===== src/rtl/mac_pkg.sv =====
// mac_pkg: shared definitions for the N_MAC dot-product path.
//   - datapath sizing: D_LEN, CELL_N, DWIDTH, MULT_LAT
//   - IEEE-754 single field layout and bias
//   - feeder FSM state encoding
//   - fmul(): single-cycle reference of the truncating float multiply
package mac_pkg;

  localparam int D_LEN    = 32;
  localparam int CELL_N   = 8;
  localparam int DWIDTH   = CELL_N * D_LEN;
  localparam int MULT_LAT = 3;

  localparam int SIGN_BIT = 31;
  localparam int EXP_W    = 8;
  localparam int FRAC_W   = 23;
  localparam int MANT_W   = FRAC_W + 1;
  localparam int EXPX_W   = EXP_W + 2;  // signed exponent with headroom for ea+eb+1
  localparam int EXP_BIAS = 127;
  localparam int EXP_MAX  = 255;

  typedef enum logic [2:0] {
    ST_LOAD      = 3'd0,
    ST_DRAIN     = 3'd1,
    ST_FIRE      = 3'd2,
    ST_WAIT_LOW  = 3'd3,
    ST_WAIT_HIGH = 3'd4,
    ST_DONE      = 3'd5
  } state_e;

  // Float multiply: denormals flushed, NaN/overflow saturate to signed
  // infinity, mantissa truncated after a one-bit normalisation.
  function automatic logic [D_LEN-1:0] fmul(input logic [D_LEN-1:0] a,
                                            input logic [D_LEN-1:0] b);
    logic                    sgn;
    logic [EXP_W-1:0]        ea;
    logic [EXP_W-1:0]        eb;
    logic [2*MANT_W-1:0]     prod;
    logic [FRAC_W-1:0]       frac;
    logic signed [EXPX_W-1:0] exp_s;
    logic [D_LEN-1:0]        res;
    sgn  = a[SIGN_BIT] ^ b[SIGN_BIT];
    ea   = a[FRAC_W +: EXP_W];
    eb   = b[FRAC_W +: EXP_W];
    prod = {{MANT_W{1'b0}}, 1'b1, a[FRAC_W-1:0]} * {{MANT_W{1'b0}}, 1'b1, b[FRAC_W-1:0]};
    // Product of two [1,2) mantissas lies in [1,4): top bit selects the shift.
    frac = prod[2*MANT_W-1] ? prod[2*MANT_W-2 -: FRAC_W] : prod[2*MANT_W-3 -: FRAC_W];
    exp_s = $signed({2'b00, ea}) + $signed({2'b00, eb})
          + $signed({{(EXPX_W-1){1'b0}}, prod[2*MANT_W-1]})
          - $signed(EXPX_W'(EXP_BIAS));
    if ((ea == {EXP_W{1'b0}}) || (eb == {EXP_W{1'b0}})) begin
      res = {sgn, {(D_LEN-1){1'b0}}};
    end else if ((ea == {EXP_W{1'b1}}) || (eb == {EXP_W{1'b1}})) begin
      res = {sgn, {EXP_W{1'b1}}, {FRAC_W{1'b0}}};
    end else if (exp_s >= $signed(EXPX_W'(EXP_MAX))) begin
      res = {sgn, {EXP_W{1'b1}}, {FRAC_W{1'b0}}};
    end else if (exp_s <= $signed(EXPX_W'(0))) begin
      res = {sgn, {(D_LEN-1){1'b0}}};
    end else begin
      res = {sgn, exp_s[EXP_W-1:0], frac};
    end
    return res;
  endfunction

endpackage


===== src/rtl/float_mult.sv =====
// float_mult: LAT-stage pipelined IEEE-754 single multiplier.
// Ports:
//   clk, rst        - clock, synchronous active-high reset (valid bits only)
//   a, b            - operands
//   in_valid/in_tag - operand pair strobe and its lane index
//   out_valid/out_tag/out_p - product, delayed by LAT cycles
module float_mult import mac_pkg::*; #(
  parameter int LAT   = MULT_LAT,
  parameter int TAG_W = 3
) (
  input  logic             clk,
  input  logic             rst,
  input  logic [D_LEN-1:0] a,
  input  logic [D_LEN-1:0] b,
  input  logic             in_valid,
  input  logic [TAG_W-1:0] in_tag,
  output logic             out_valid,
  output logic [TAG_W-1:0] out_tag,
  output logic [D_LEN-1:0] out_p
);

  logic [D_LEN-1:0]            prod_s;
  logic [LAT-1:0]              valid_r;
  logic [LAT-1:0][TAG_W-1:0]   tag_r;
  logic [LAT-1:0][D_LEN-1:0]   data_r;

  assign prod_s = fmul(a, b);

  // Valid bits: reset so in-flight products are discarded.
  always_ff @(posedge clk) begin
    if (rst) begin
      valid_r <= '0;
    end else begin
      valid_r[0] <= in_valid;
      for (int i = 1; i < LAT; i++) begin
        valid_r[i] <= valid_r[i-1];
      end
    end
  end

  // Data and tag shift register; contents are meaningless without valid.
  always_ff @(posedge clk) begin
    data_r[0] <= prod_s;
    tag_r[0]  <= in_tag;
    for (int i = 1; i < LAT; i++) begin
      data_r[i] <= data_r[i-1];
      tag_r[i]  <= tag_r[i-1];
    end
  end

  assign out_valid = valid_r[LAT-1];
  assign out_tag   = tag_r[LAT-1];
  assign out_p     = data_r[LAT-1];

endmodule


===== src/rtl/n_mult_feeder.sv =====
// n_mult_feeder: multiplies a serial stream of float pairs, packs up to
// CELL_N products into one lane word for the adder array, triggers the
// accumulation and returns the scalar result.
// Ports:
//   clk, rst                 - clock, synchronous active-high reset
//   a_in, b_in, in_valid, in_last, in_ready - operand pair stream
//   mult_out, mult_wen       - lane word to the adder array (one-cycle pulse)
//   acc_start, acc_finish, acc_out - accumulation handshake and result
//   res_out, res_valid, res_last   - batch result strobe
module n_mult_feeder #(
  parameter int D_LEN    = 32,
  parameter int CELL_N   = 8,
  parameter int MULT_LAT = 3
) (
  input  logic                     clk,
  input  logic                     rst,
  input  logic [D_LEN-1:0]         a_in,
  input  logic [D_LEN-1:0]         b_in,
  input  logic                     in_valid,
  input  logic                     in_last,
  output logic                     in_ready,
  output logic [CELL_N*D_LEN-1:0]  mult_out,
  output logic                     mult_wen,
  output logic                     acc_start,
  input  logic                     acc_finish,
  input  logic [D_LEN-1:0]         acc_out,
  output logic [D_LEN-1:0]         res_out,
  output logic                     res_valid,
  output logic                     res_last
);

  import mac_pkg::state_e;
  import mac_pkg::ST_LOAD;
  import mac_pkg::ST_DRAIN;
  import mac_pkg::ST_FIRE;
  import mac_pkg::ST_WAIT_LOW;
  import mac_pkg::ST_WAIT_HIGH;
  import mac_pkg::ST_DONE;

  localparam int DWIDTH = CELL_N * D_LEN;
  localparam int TAG_W  = (CELL_N > 1) ? $clog2(CELL_N) : 1;
  localparam int DR_W   = (MULT_LAT > 1) ? $clog2(MULT_LAT) : 1;

  state_e                         state_r;
  logic [TAG_W-1:0]               cnt_r;
  logic [DR_W-1:0]                drain_r;
  logic                           last_r;
  logic [CELL_N-1:0][D_LEN-1:0]   lane_r;

  logic                           accept_s;
  logic                           close_s;
  logic                           pv_s;
  logic [TAG_W-1:0]               ptag_s;
  logic [D_LEN-1:0]               pprod_s;

  assign accept_s = in_valid & in_ready;
  assign close_s  = accept_s & (in_last | (cnt_r == TAG_W'(CELL_N - 1)));

  float_mult #(.LAT(MULT_LAT), .TAG_W(TAG_W)) u_mult (
    .clk       (clk),
    .rst       (rst),
    .a         (a_in),
    .b         (b_in),
    .in_valid  (accept_s),
    .in_tag    (cnt_r),
    .out_valid (pv_s),
    .out_tag   (ptag_s),
    .out_p     (pprod_s)
  );

  // Lane registers: capture tagged products; cleared once the result returns
  // so that unused lanes of a short vector read as 0.0.
  always_ff @(posedge clk) begin
    if (rst) begin
      lane_r <= '0;
    end else if (state_r == ST_DONE) begin
      lane_r <= '0;
    end else if (pv_s) begin
      lane_r[ptag_s] <= pprod_s;
    end else begin
      lane_r <= lane_r;
    end
  end

  // Batch FSM with registered handshake and result outputs.
  always_ff @(posedge clk) begin
    if (rst) begin
      state_r   <= ST_LOAD;
      cnt_r     <= '0;
      drain_r   <= '0;
      last_r    <= 1'b0;
      in_ready  <= 1'b1;
      mult_out  <= '0;
      mult_wen  <= 1'b0;
      acc_start <= 1'b0;
      res_out   <= '0;
      res_valid <= 1'b0;
      res_last  <= 1'b0;
    end else begin
      // The adder re-reads mult_out every loop, so it must be zero except
      // during the single write cycle.
      mult_out  <= '0;
      mult_wen  <= 1'b0;
      acc_start <= 1'b0;
      res_valid <= 1'b0;
      case (state_r)
        ST_LOAD: begin
          if (close_s) begin
            last_r   <= in_last;
            in_ready <= 1'b0;
            drain_r  <= DR_W'(MULT_LAT - 1);
            state_r  <= ST_DRAIN;
          end else if (accept_s) begin
            cnt_r <= cnt_r + TAG_W'(1);
          end else begin
            cnt_r <= cnt_r;
          end
        end
        ST_DRAIN: begin
          // Leaves on the edge that writes the closing pair's product.
          if (drain_r == DR_W'(0)) begin
            state_r <= ST_FIRE;
          end else begin
            drain_r <= drain_r - DR_W'(1);
          end
        end
        ST_FIRE: begin
          mult_out  <= DWIDTH'(lane_r);
          mult_wen  <= 1'b1;
          acc_start <= 1'b1;
          state_r   <= ST_WAIT_LOW;
        end
        ST_WAIT_LOW: begin
          if (!acc_finish) begin
            state_r <= ST_WAIT_HIGH;
          end else begin
            state_r <= ST_WAIT_LOW;
          end
        end
        ST_WAIT_HIGH: begin
          if (acc_finish) begin
            state_r <= ST_DONE;
          end else begin
            state_r <= ST_WAIT_HIGH;
          end
        end
        ST_DONE: begin
          res_out   <= acc_out;
          res_valid <= 1'b1;
          res_last  <= last_r;
          cnt_r     <= '0;
          in_ready  <= 1'b1;
          state_r   <= ST_LOAD;
        end
        default: begin
          state_r  <= ST_LOAD;
          cnt_r    <= '0;
          in_ready <= 1'b1;
        end
      endcase
    end
  end

endmodule


===== config.mk =====
export PLATFORM = asap7
export DESIGN_NAME = n_mult_feeder
export DESIGN_NICKNAME = d
export VERILOG_FILES = /design/src/rtl/mac_pkg.sv /design/src/rtl/float_mult.sv /design/src/rtl/n_mult_feeder.sv
export SDC_FILE = /design/constraint.sdc
export NUM_CORES = 2
export LEC_CHECK = 0
export BUFFER_PORTS_ARGS = -buffer_cell BUFx2_ASAP7_75t_R
export CORE_MARGIN = 1
export CORE_UTILIZATION = 47
export CORNER = TC
export CTS_CLUSTER_SIZE = 14
export DETAILED_ROUTE_END_ITERATION = 8
export PLACE_DENSITY = 0.67
export SYNTH_ARGS = -nofsm -noshare
export SYNTH_HDL_FRONTEND = slang
export SYNTH_HIERARCHICAL = 1
export SYNTH_MINIMUM_KEEP_SIZE = 0
export SYNTH_SLANG_ARGS = --single-unit

===== constraint.sdc =====
# times in ps, capacitances in fF
create_clock -name clk -period 1770 [get_ports clk]
set_clock_uncertainty 15 [all_clocks]
set_input_delay 177 -clock clk [delete_from_list [all_inputs] [get_ports clk]]
set_output_delay 177 -clock clk [all_outputs]
set_load 2 [all_outputs]

After elaboration in Yosys (flattened, before gate mapping):

Cells that the tools add are included.

* register bits after elaboration: 665
* latch bits: 0
* bits in writable memories: 0
* bits in read-only memories: 0
* word-level logic and storage cells: 95
* memories: 0

* add/sub/neg operators: 5
* multiply operators: 1
* divide/modulo/power cells: 0
* $lt $le $gt $ge: 4
* equal/unequal tests: 13
* shifts and indexed selects: 0
* muxes and demuxes: 22
* bitwise operators: 6
* reduce and logical (&&, ||, !) cells: 17

Operator list (number)
* 256-bit bitwise mux: 1
* 32-bit demux with 3-bit select: 1
* 31-bit 2-to-1 mux: 3
* 24-bit by 24-bit multiplier with 48-bit output: 1
* 32-bit 2-to-1 mux: 1
* 23-bit 2-to-1 mux: 1
* 8-bit equality test (second input constant): 2
* 8-bit zero test: 2
* 3-bit 2-to-1 mux: 5
* 3-bit case mux with 5 select lines: 1
* 10-bit by 2-bit adder with 10-bit output: 1
* 10-bit by 9-bit >= comparator with 1-bit output (second input constant): 1
* 10-bit by 1-bit <= comparator with 1-bit output (second input constant): 1
* 2-bit inequality test (second input constant): 5
* 10-bit by 8-bit subtractor with 10-bit output (second input constant): 1
* 8-bit by 8-bit adder with 9-bit output: 1
* 3-bit equality test (second input constant): 3
* 4-bit OR reduction: 2
* 3-bit by 2-bit equality test with 1-bit output (second input constant): 2
* 3-bit case mux with 2 select lines: 1
* 2-bit AND reduction: 3
* 3-bit AND reduction: 2
* 3-bit by 4-bit less-than comparator with 1-bit output (second input constant): 1
* 1-bit 2-to-1 mux: 4
* other kinds (17): 22

Depth between registers and ports, before layout:

* depth in word-level cells: 7
* gate-level depth with buffers: 44
* gate-level depth less buffers: 39

By module:

The synthesis kept the hierarchy.

By module, submodules not included
* float_mult: instances 1, cells each 2923, area an instance 314.272 sq um, seq. area each 31.493 sq um
* n_mult_feeder: instances 1, cells each 1843, area an instance 273.958 sq um, seq. area each 162.421 sq um

Worst setup path after synthesis:

Ideal clock, no wire load.

* path kind: input to register
* start point: input a_in[22]
* end point: register u_mult/data_r[18] in the netlist's numbering
* setup time: 6.8 ps
* arrival: 1468.0 ps
* path slack: 280.2 ps
* cell stages on the path: 39
* path buffers: 5
* cells stage by stage: BUFx6f -> BUFx2 -> BUFx2 -> BUFx2 -> AND2x2 -> FAx1 -> FAx1 -> INVx1 -> FAx1 -> FAx1 -> INVx1 -> FAx1 -> INVx1 -> FAx1 -> INVx1 -> FAx1 -> XOR2x2 -> NAND2x1 -> [... 3 more ...] -> AO211x2 -> AND2x2 -> XNOR2x2 -> NOR2x1 -> FAx1 -> INVx1 -> AO22x1 -> MAJx2 -> AO32x1 -> XOR2x2 -> OR4x1 -> OR3x1 -> AO21x1 -> AO21x1 -> OA31x2 -> OA21x2 -> BUFx6f -> OA211x2

* word-level cells in the longest chain between the ends: 5
* elaborated cells between the ends (all ways): 7
* those cells by class: add/sub (2); mul (1); order compare (2); mux (1); reduce/logical (1)

RTL lines
* start: declaration: RTL line n_mult_feeder.sv:17 `input logic [D_LEN-1:0] a_in,`
* 24-bit by 24-bit multiplier with 48-bit output *: RTL line mac_pkg.sv:44 `prod = {{MANT_W{1'b0}}, 1'b1, a[FRAC_W-1:0]} * {{MANT_W{1'b0}}, 1'b1, b[FRAC_W-1:0]};`
* 10-bit by 2-bit adder with 10-bit output: RTL line mac_pkg.sv:48 `+ $signed({{(EXPX_W-1){1'b0}}, prod[2*MANT_W-1]})`
* 10-bit by 8-bit subtractor with 10-bit output: RTL line mac_pkg.sv:49 `- $signed(EXPX_W'(EXP_BIAS));`
* 10-bit by 1-bit <= comparator with 1-bit output or 10-bit by 9-bit >= comparator with 1-bit output (tied branches): RTL line mac_pkg.sv:56, mac_pkg.sv:54
* 4-bit OR reduction (no source line)
* end signal: indexed assignment: RTL line float_mult.sv:46 `data_r[i] <= data_r[i-1];`
* end: declaration: RTL line float_mult.sv:25 `logic [LAT-1:0][D_LEN-1:0] data_r;`

Mark *: on every way between the ends. The rest lies on a longest branch, timed or not.
A chain may end at the register's enable or synchronous reset.

Worst setup path in the final report:

* start point: input b_in[6]
* end point: register u_mult/data_r[18] in the netlist's numbering

* word-level cells in the longest chain between the ends: 5
* elaborated cells between the ends (all ways): 7
* those cells by class: add/sub (2); mul (1); order compare (2); mux (1); reduce/logical (1)

RTL lines
* start: declaration: RTL line n_mult_feeder.sv:18 `input logic [D_LEN-1:0] b_in,`
* 24-bit by 24-bit multiplier with 48-bit output *: RTL line mac_pkg.sv:44
* 10-bit by 2-bit adder with 10-bit output: RTL line mac_pkg.sv:48
* 10-bit by 8-bit subtractor with 10-bit output: RTL line mac_pkg.sv:49
* 10-bit by 1-bit <= comparator with 1-bit output or 10-bit by 9-bit >= comparator with 1-bit output (tied branches): RTL line mac_pkg.sv:56, mac_pkg.sv:54
* 4-bit OR reduction (no source line)

Marked as above.

==> results <==
- The synthesized area is 588.2 µm².
- Sequential cells were found to cover approximately a third of the synthesized design area.
- The type of the worst setup path is input pin to register.
- The reg2reg setup slack is around 1100 ps.
- The clock transition time at the flip-flop clock pins of the worst setup and hold paths is between 10 and 15 ps.
- The worst setup path is launched from an input pin.
- Of all cell types, the one taking the most synthesized area is DFFHQNx1.
- The total congestion overflow is 0.
- The worst hold path startpoint is u_mult/data_r[34]$_DFF_P_.
- The clock sink count is 665.
- The via count of the first global-routing pass was roughly 34000.
- Setup violations remaining at the end of the flow were counted as 0.
- For this run, the slowest stage of the critical path takes about 81 ps.
- The critical path arrival is between 1500 and 2000 ps.
- The via count is around 36000.
- The beginning of the critical path is b_in[6].
- The starting utilization of the core area is about 47%.
- The combined global-route utilization of all metal layers is 9.927%.
- The area occupied by multi-input gates is ~320 µm².
- By area the synthesized netlist is led by DFFHQNx1 (33%), FAx1 (16%), INVx1 (8.9%).
- The total routed wirelength is around 12000 µm.
- The die is around 37 µm tall.
- The detail route stage leaves a number of antenna-violating nets equal to 0.
- The synthesized design contains 665 register bits.
- Setup slack on the critical path of the routed design comes to 255.9 ps.
- In the finished design, the share of the clock period the worst path needs comes to a little under nine tenths.
- The first detailed-routing pass ran for 4 iterations.
- The cell family contributing the most delay on the critical path is compound AO/OA/AOI/OAI gates.
- The path with the worst hold slack has its endpoint at u_mult/out_p[2]$_DFF_P_.
- The post-cts gate resize count is 0.
- The path class of the lowest-slack min-delay path is register to register.
- In the final layout, the share of cells above drive strength 1 is roughly a third.
- Row generation in the floorplan step produced 130 rows.
- The placed wire-length estimate after detailed placement is 8607 µm.
- The buffer and inverter count on the worst path is 8.
- At the worst endpoint, the required time is 1842 ps.
- The count of H-tree levels built during CTS is 2.
- In this design, the critical path's most frequently occurring cell is FAx1.
- The kind of end point of the critical path is a register.
- Fill cells in the final layout number roughly 6400.
- The portion of synthesized cell area occupied by the leading cell type is between 30% and 40%.
- Among all stages on the critical path, the largest delay is contributed by FAx1.
- The count of final max-slew check failures is 0.
- The clock root buffer master is BUFx8.
- The final-report hold violation count is 0.
- The post-route cell area is 622.3 µm².
- The width of the die is about 37 µm.
- The first-pass GRT wire length is about 18000 µm.
- For this run, the number of standard cells in the final layout without fillers is 5274.
- Setup repair after global routing left no endpoint under its margin.
- Prior to clock tree synthesis, the placed netlist has a worst setup slack of around 170 ps.
- The maximum buffer depth of the clock tree is 3.
- The flow ran to the end, and the final reports show no timing, DRC or antenna violations.
- The highest net fanout along the worst path is 30.
- The DRC violation total after the first TritonRoute iteration is 938.
- Along the worst hold path, the cell count comes to 1.
- Buffers added to address setup during post-CTS repair amount to 0.
- The net count after synthesis is roughly 5300.
- Entering global routing, the biggest net connects 150 pins.
- Dividing the detail-routed wire length by the instance count gives approximately 2.2 µm.
- The count of hold-fix buffers inserted at cts is 0.
- The pin slew with the least headroom to its limit is slightly above 300 ps.
- The standard cell core area is approximately 0.0012 mm².
- The source-to-sink clock delay at the later pin of the worst-skew pair is about 100 ps.
- The top achievable clock speed is 0.6605 GHz.
- The net count of the finished layout is approximately 5500.
- The standard cell area after detailed placement is ~600 µm².
- The clock tree from TritonCTS is done.
- The synthesized netlist cell count is about 4800.
- The worst reg2reg path depth is 8.
- The destination of the worst register-to-register timing path is mult_out[212]$_SDFF_PP0_.
- In the routed design, unresolved DRC markers number 0.
- The relative area change from synthesis to final layout is 5.788%.
- Using the TritonRoute via totals, the vias-per-cell ratio works out to roughly 6.8.
- The total CTS buffers is 53.
- The number of antenna diodes is 0.
- The most instantiated flip-flop cell in the synthesis netlist is DFFHQNx1.
- For this run, the number of Yosys warnings is 33.
- In this run the count of I/O pins placed on the die edge is just under 400.
- Registers take 193.9 µm².
- For the final routed database, the setup TNS stands at 0 ps.
- The floorplan step defined a die boundary enclosing ~0.0014 mm².
- The tool flagged a number of max-cap violations equal to 0.
- In this run the tool buffered the top-level ports with just under 400 buffer cells.
- The routed design could run at a clock period as short as approximately 1500 ps.
- The congestion estimate from routability-driven global placement came to 0.5866.
- In this run the mean area of a mapped cell was about 0.12 µm².
- The post-synthesis cell type count is 52.
- The startpoint identified for the worst register-to-register timing path is state_r[2]$_SDFFE_PP0P_.
- The relative slew slack is about 5.3%.
- After detailed placement, the design holds a cell count of approximately 5200.
- The share of async-settable or async-resettable flops after synthesis is 0%.
[layout by cell type, fill, tap and decap left out, types with 4 or more instances in the layout]
cell type,netlist,routed
AO21x1,68,68
AO221x1,4,4
AOI21x1,18,18
BUFx16f,0,49
OAI21x1,13,13
BUFx8,0,5
DFFHQNx1,665,665
OR2x2,53,53
AND3x1,53,53
OA21x2,39,39
NAND2x1,385,385
AOI211x1,9,9
AND2x2,518,518
BUFx24,0,4
OR4x1,16,16
AO22x1,9,9
MAJx2,49,49
BUFx3,22,11
XNOR2x2,113,113
OA211x2,275,275
FAx1,467,467
AO32x1,12,12
AND4x1,10,10
BUFx2,210,393
INVx1,1195,1195
OR5x1,6,6
AND5x1,7,7
XOR2x2,77,77
NOR2x2,11,11
OR3x1,31,31
NOR2x1,304,304
AO22x2,30,30
AOI22x1,4,4
[worst max-delay path by stage]
stage,endpoint,slack (ps),cells after the start
2_1_floorplan,u_mult/data_r[18]$_SDFF_PP0_,280,39
3_3_place_gp,u_mult/data_r[18]$_SDFF_PP0_,195,40
3_5_place_dp,u_mult/data_r[18]$_SDFF_PP0_,174,40
4_1_cts,u_mult/data_r[18]$_SDFF_PP0_,275,40
5_1_grt,u_mult/data_r[18]$_SDFF_PP0_,206,40
6_report,u_mult/data_r[18]$_SDFF_PP0_,256,40
[routing by layer]
layer  routed length (µm)  GRT usage (%)
M4                   1118          1.784
M7                      0              0
M6                      0              0
M3                   5507          19.88
M5                    311          1.804
M2                   4601          24.98
[Yosys cell counts, drive strengths merged (53+ instances only)]
cell and number:
XOR2 79, INV 1198, AND3 53, AO21 70, AND2 520, XNOR2 116
BUF 287, DFFHQN 665, OR2 53, OA211 275, NOR2 315, FA 467
NAND2 386
[sequential cells by signal (all words and copies together) (netlist names), 3 cells and up]
signal,cells
cnt_r,3
lane_r,256
mult_out,256
res_out,32
state_r,3
u_mult/data_r,64
u_mult/out_p,32
u_mult/out_tag,3
u_mult/tag_r,6
u_mult/valid_r,3
[worst register-to-register path, stage by stage, from the launching register on]
cell and delay, ps:
DFFHQNx1 85, INVx3 26, OR4x1 102, BUFx10 61, BUFx24 39, BUFx24 58
BUFx10 86, BUFx24 101, NOR2x1 53
[through the flow]
stage               utilization [%]  hold WS (ps)
CTS                           50.06         21.88
finish                        50.20         21.08
global placement              48.65         27.38
floorplan                         -         27.40
detailed placement            48.65         27.67
global route                  50.20         22.39
[kinds of logic (layout without fill, tap and decap cells)]
family | count (synthesis) | count (layout) | share of synthesized area [%]
AOI/OAI and AO/OA | 498 | 498 | 9.934
and+or+nand+nor | 1407 | 1407 | 21.32
buffers and inverters | 1485 | 1667 | 13.16
DFF | 665 | 665 | 32.97
xor gates and xnor gates | 195 | 195 | 5.329
adders and majority gates | 516 | 516 | 17.30
[area by class of cell]
class	instances	share of cell area, %
clock buffers	54	2.666
multi-input cells	2616	50.93
inverters	1198	8.430
repair buffers	412	5.152
clock inverters	3	0.1312
well taps	326	1.528
flip-flops and latches	665	31.16
Power is left out: the tool's default activity adds up to more than one toggle a clock period on the data nets, which glitch-free logic cannot reach.
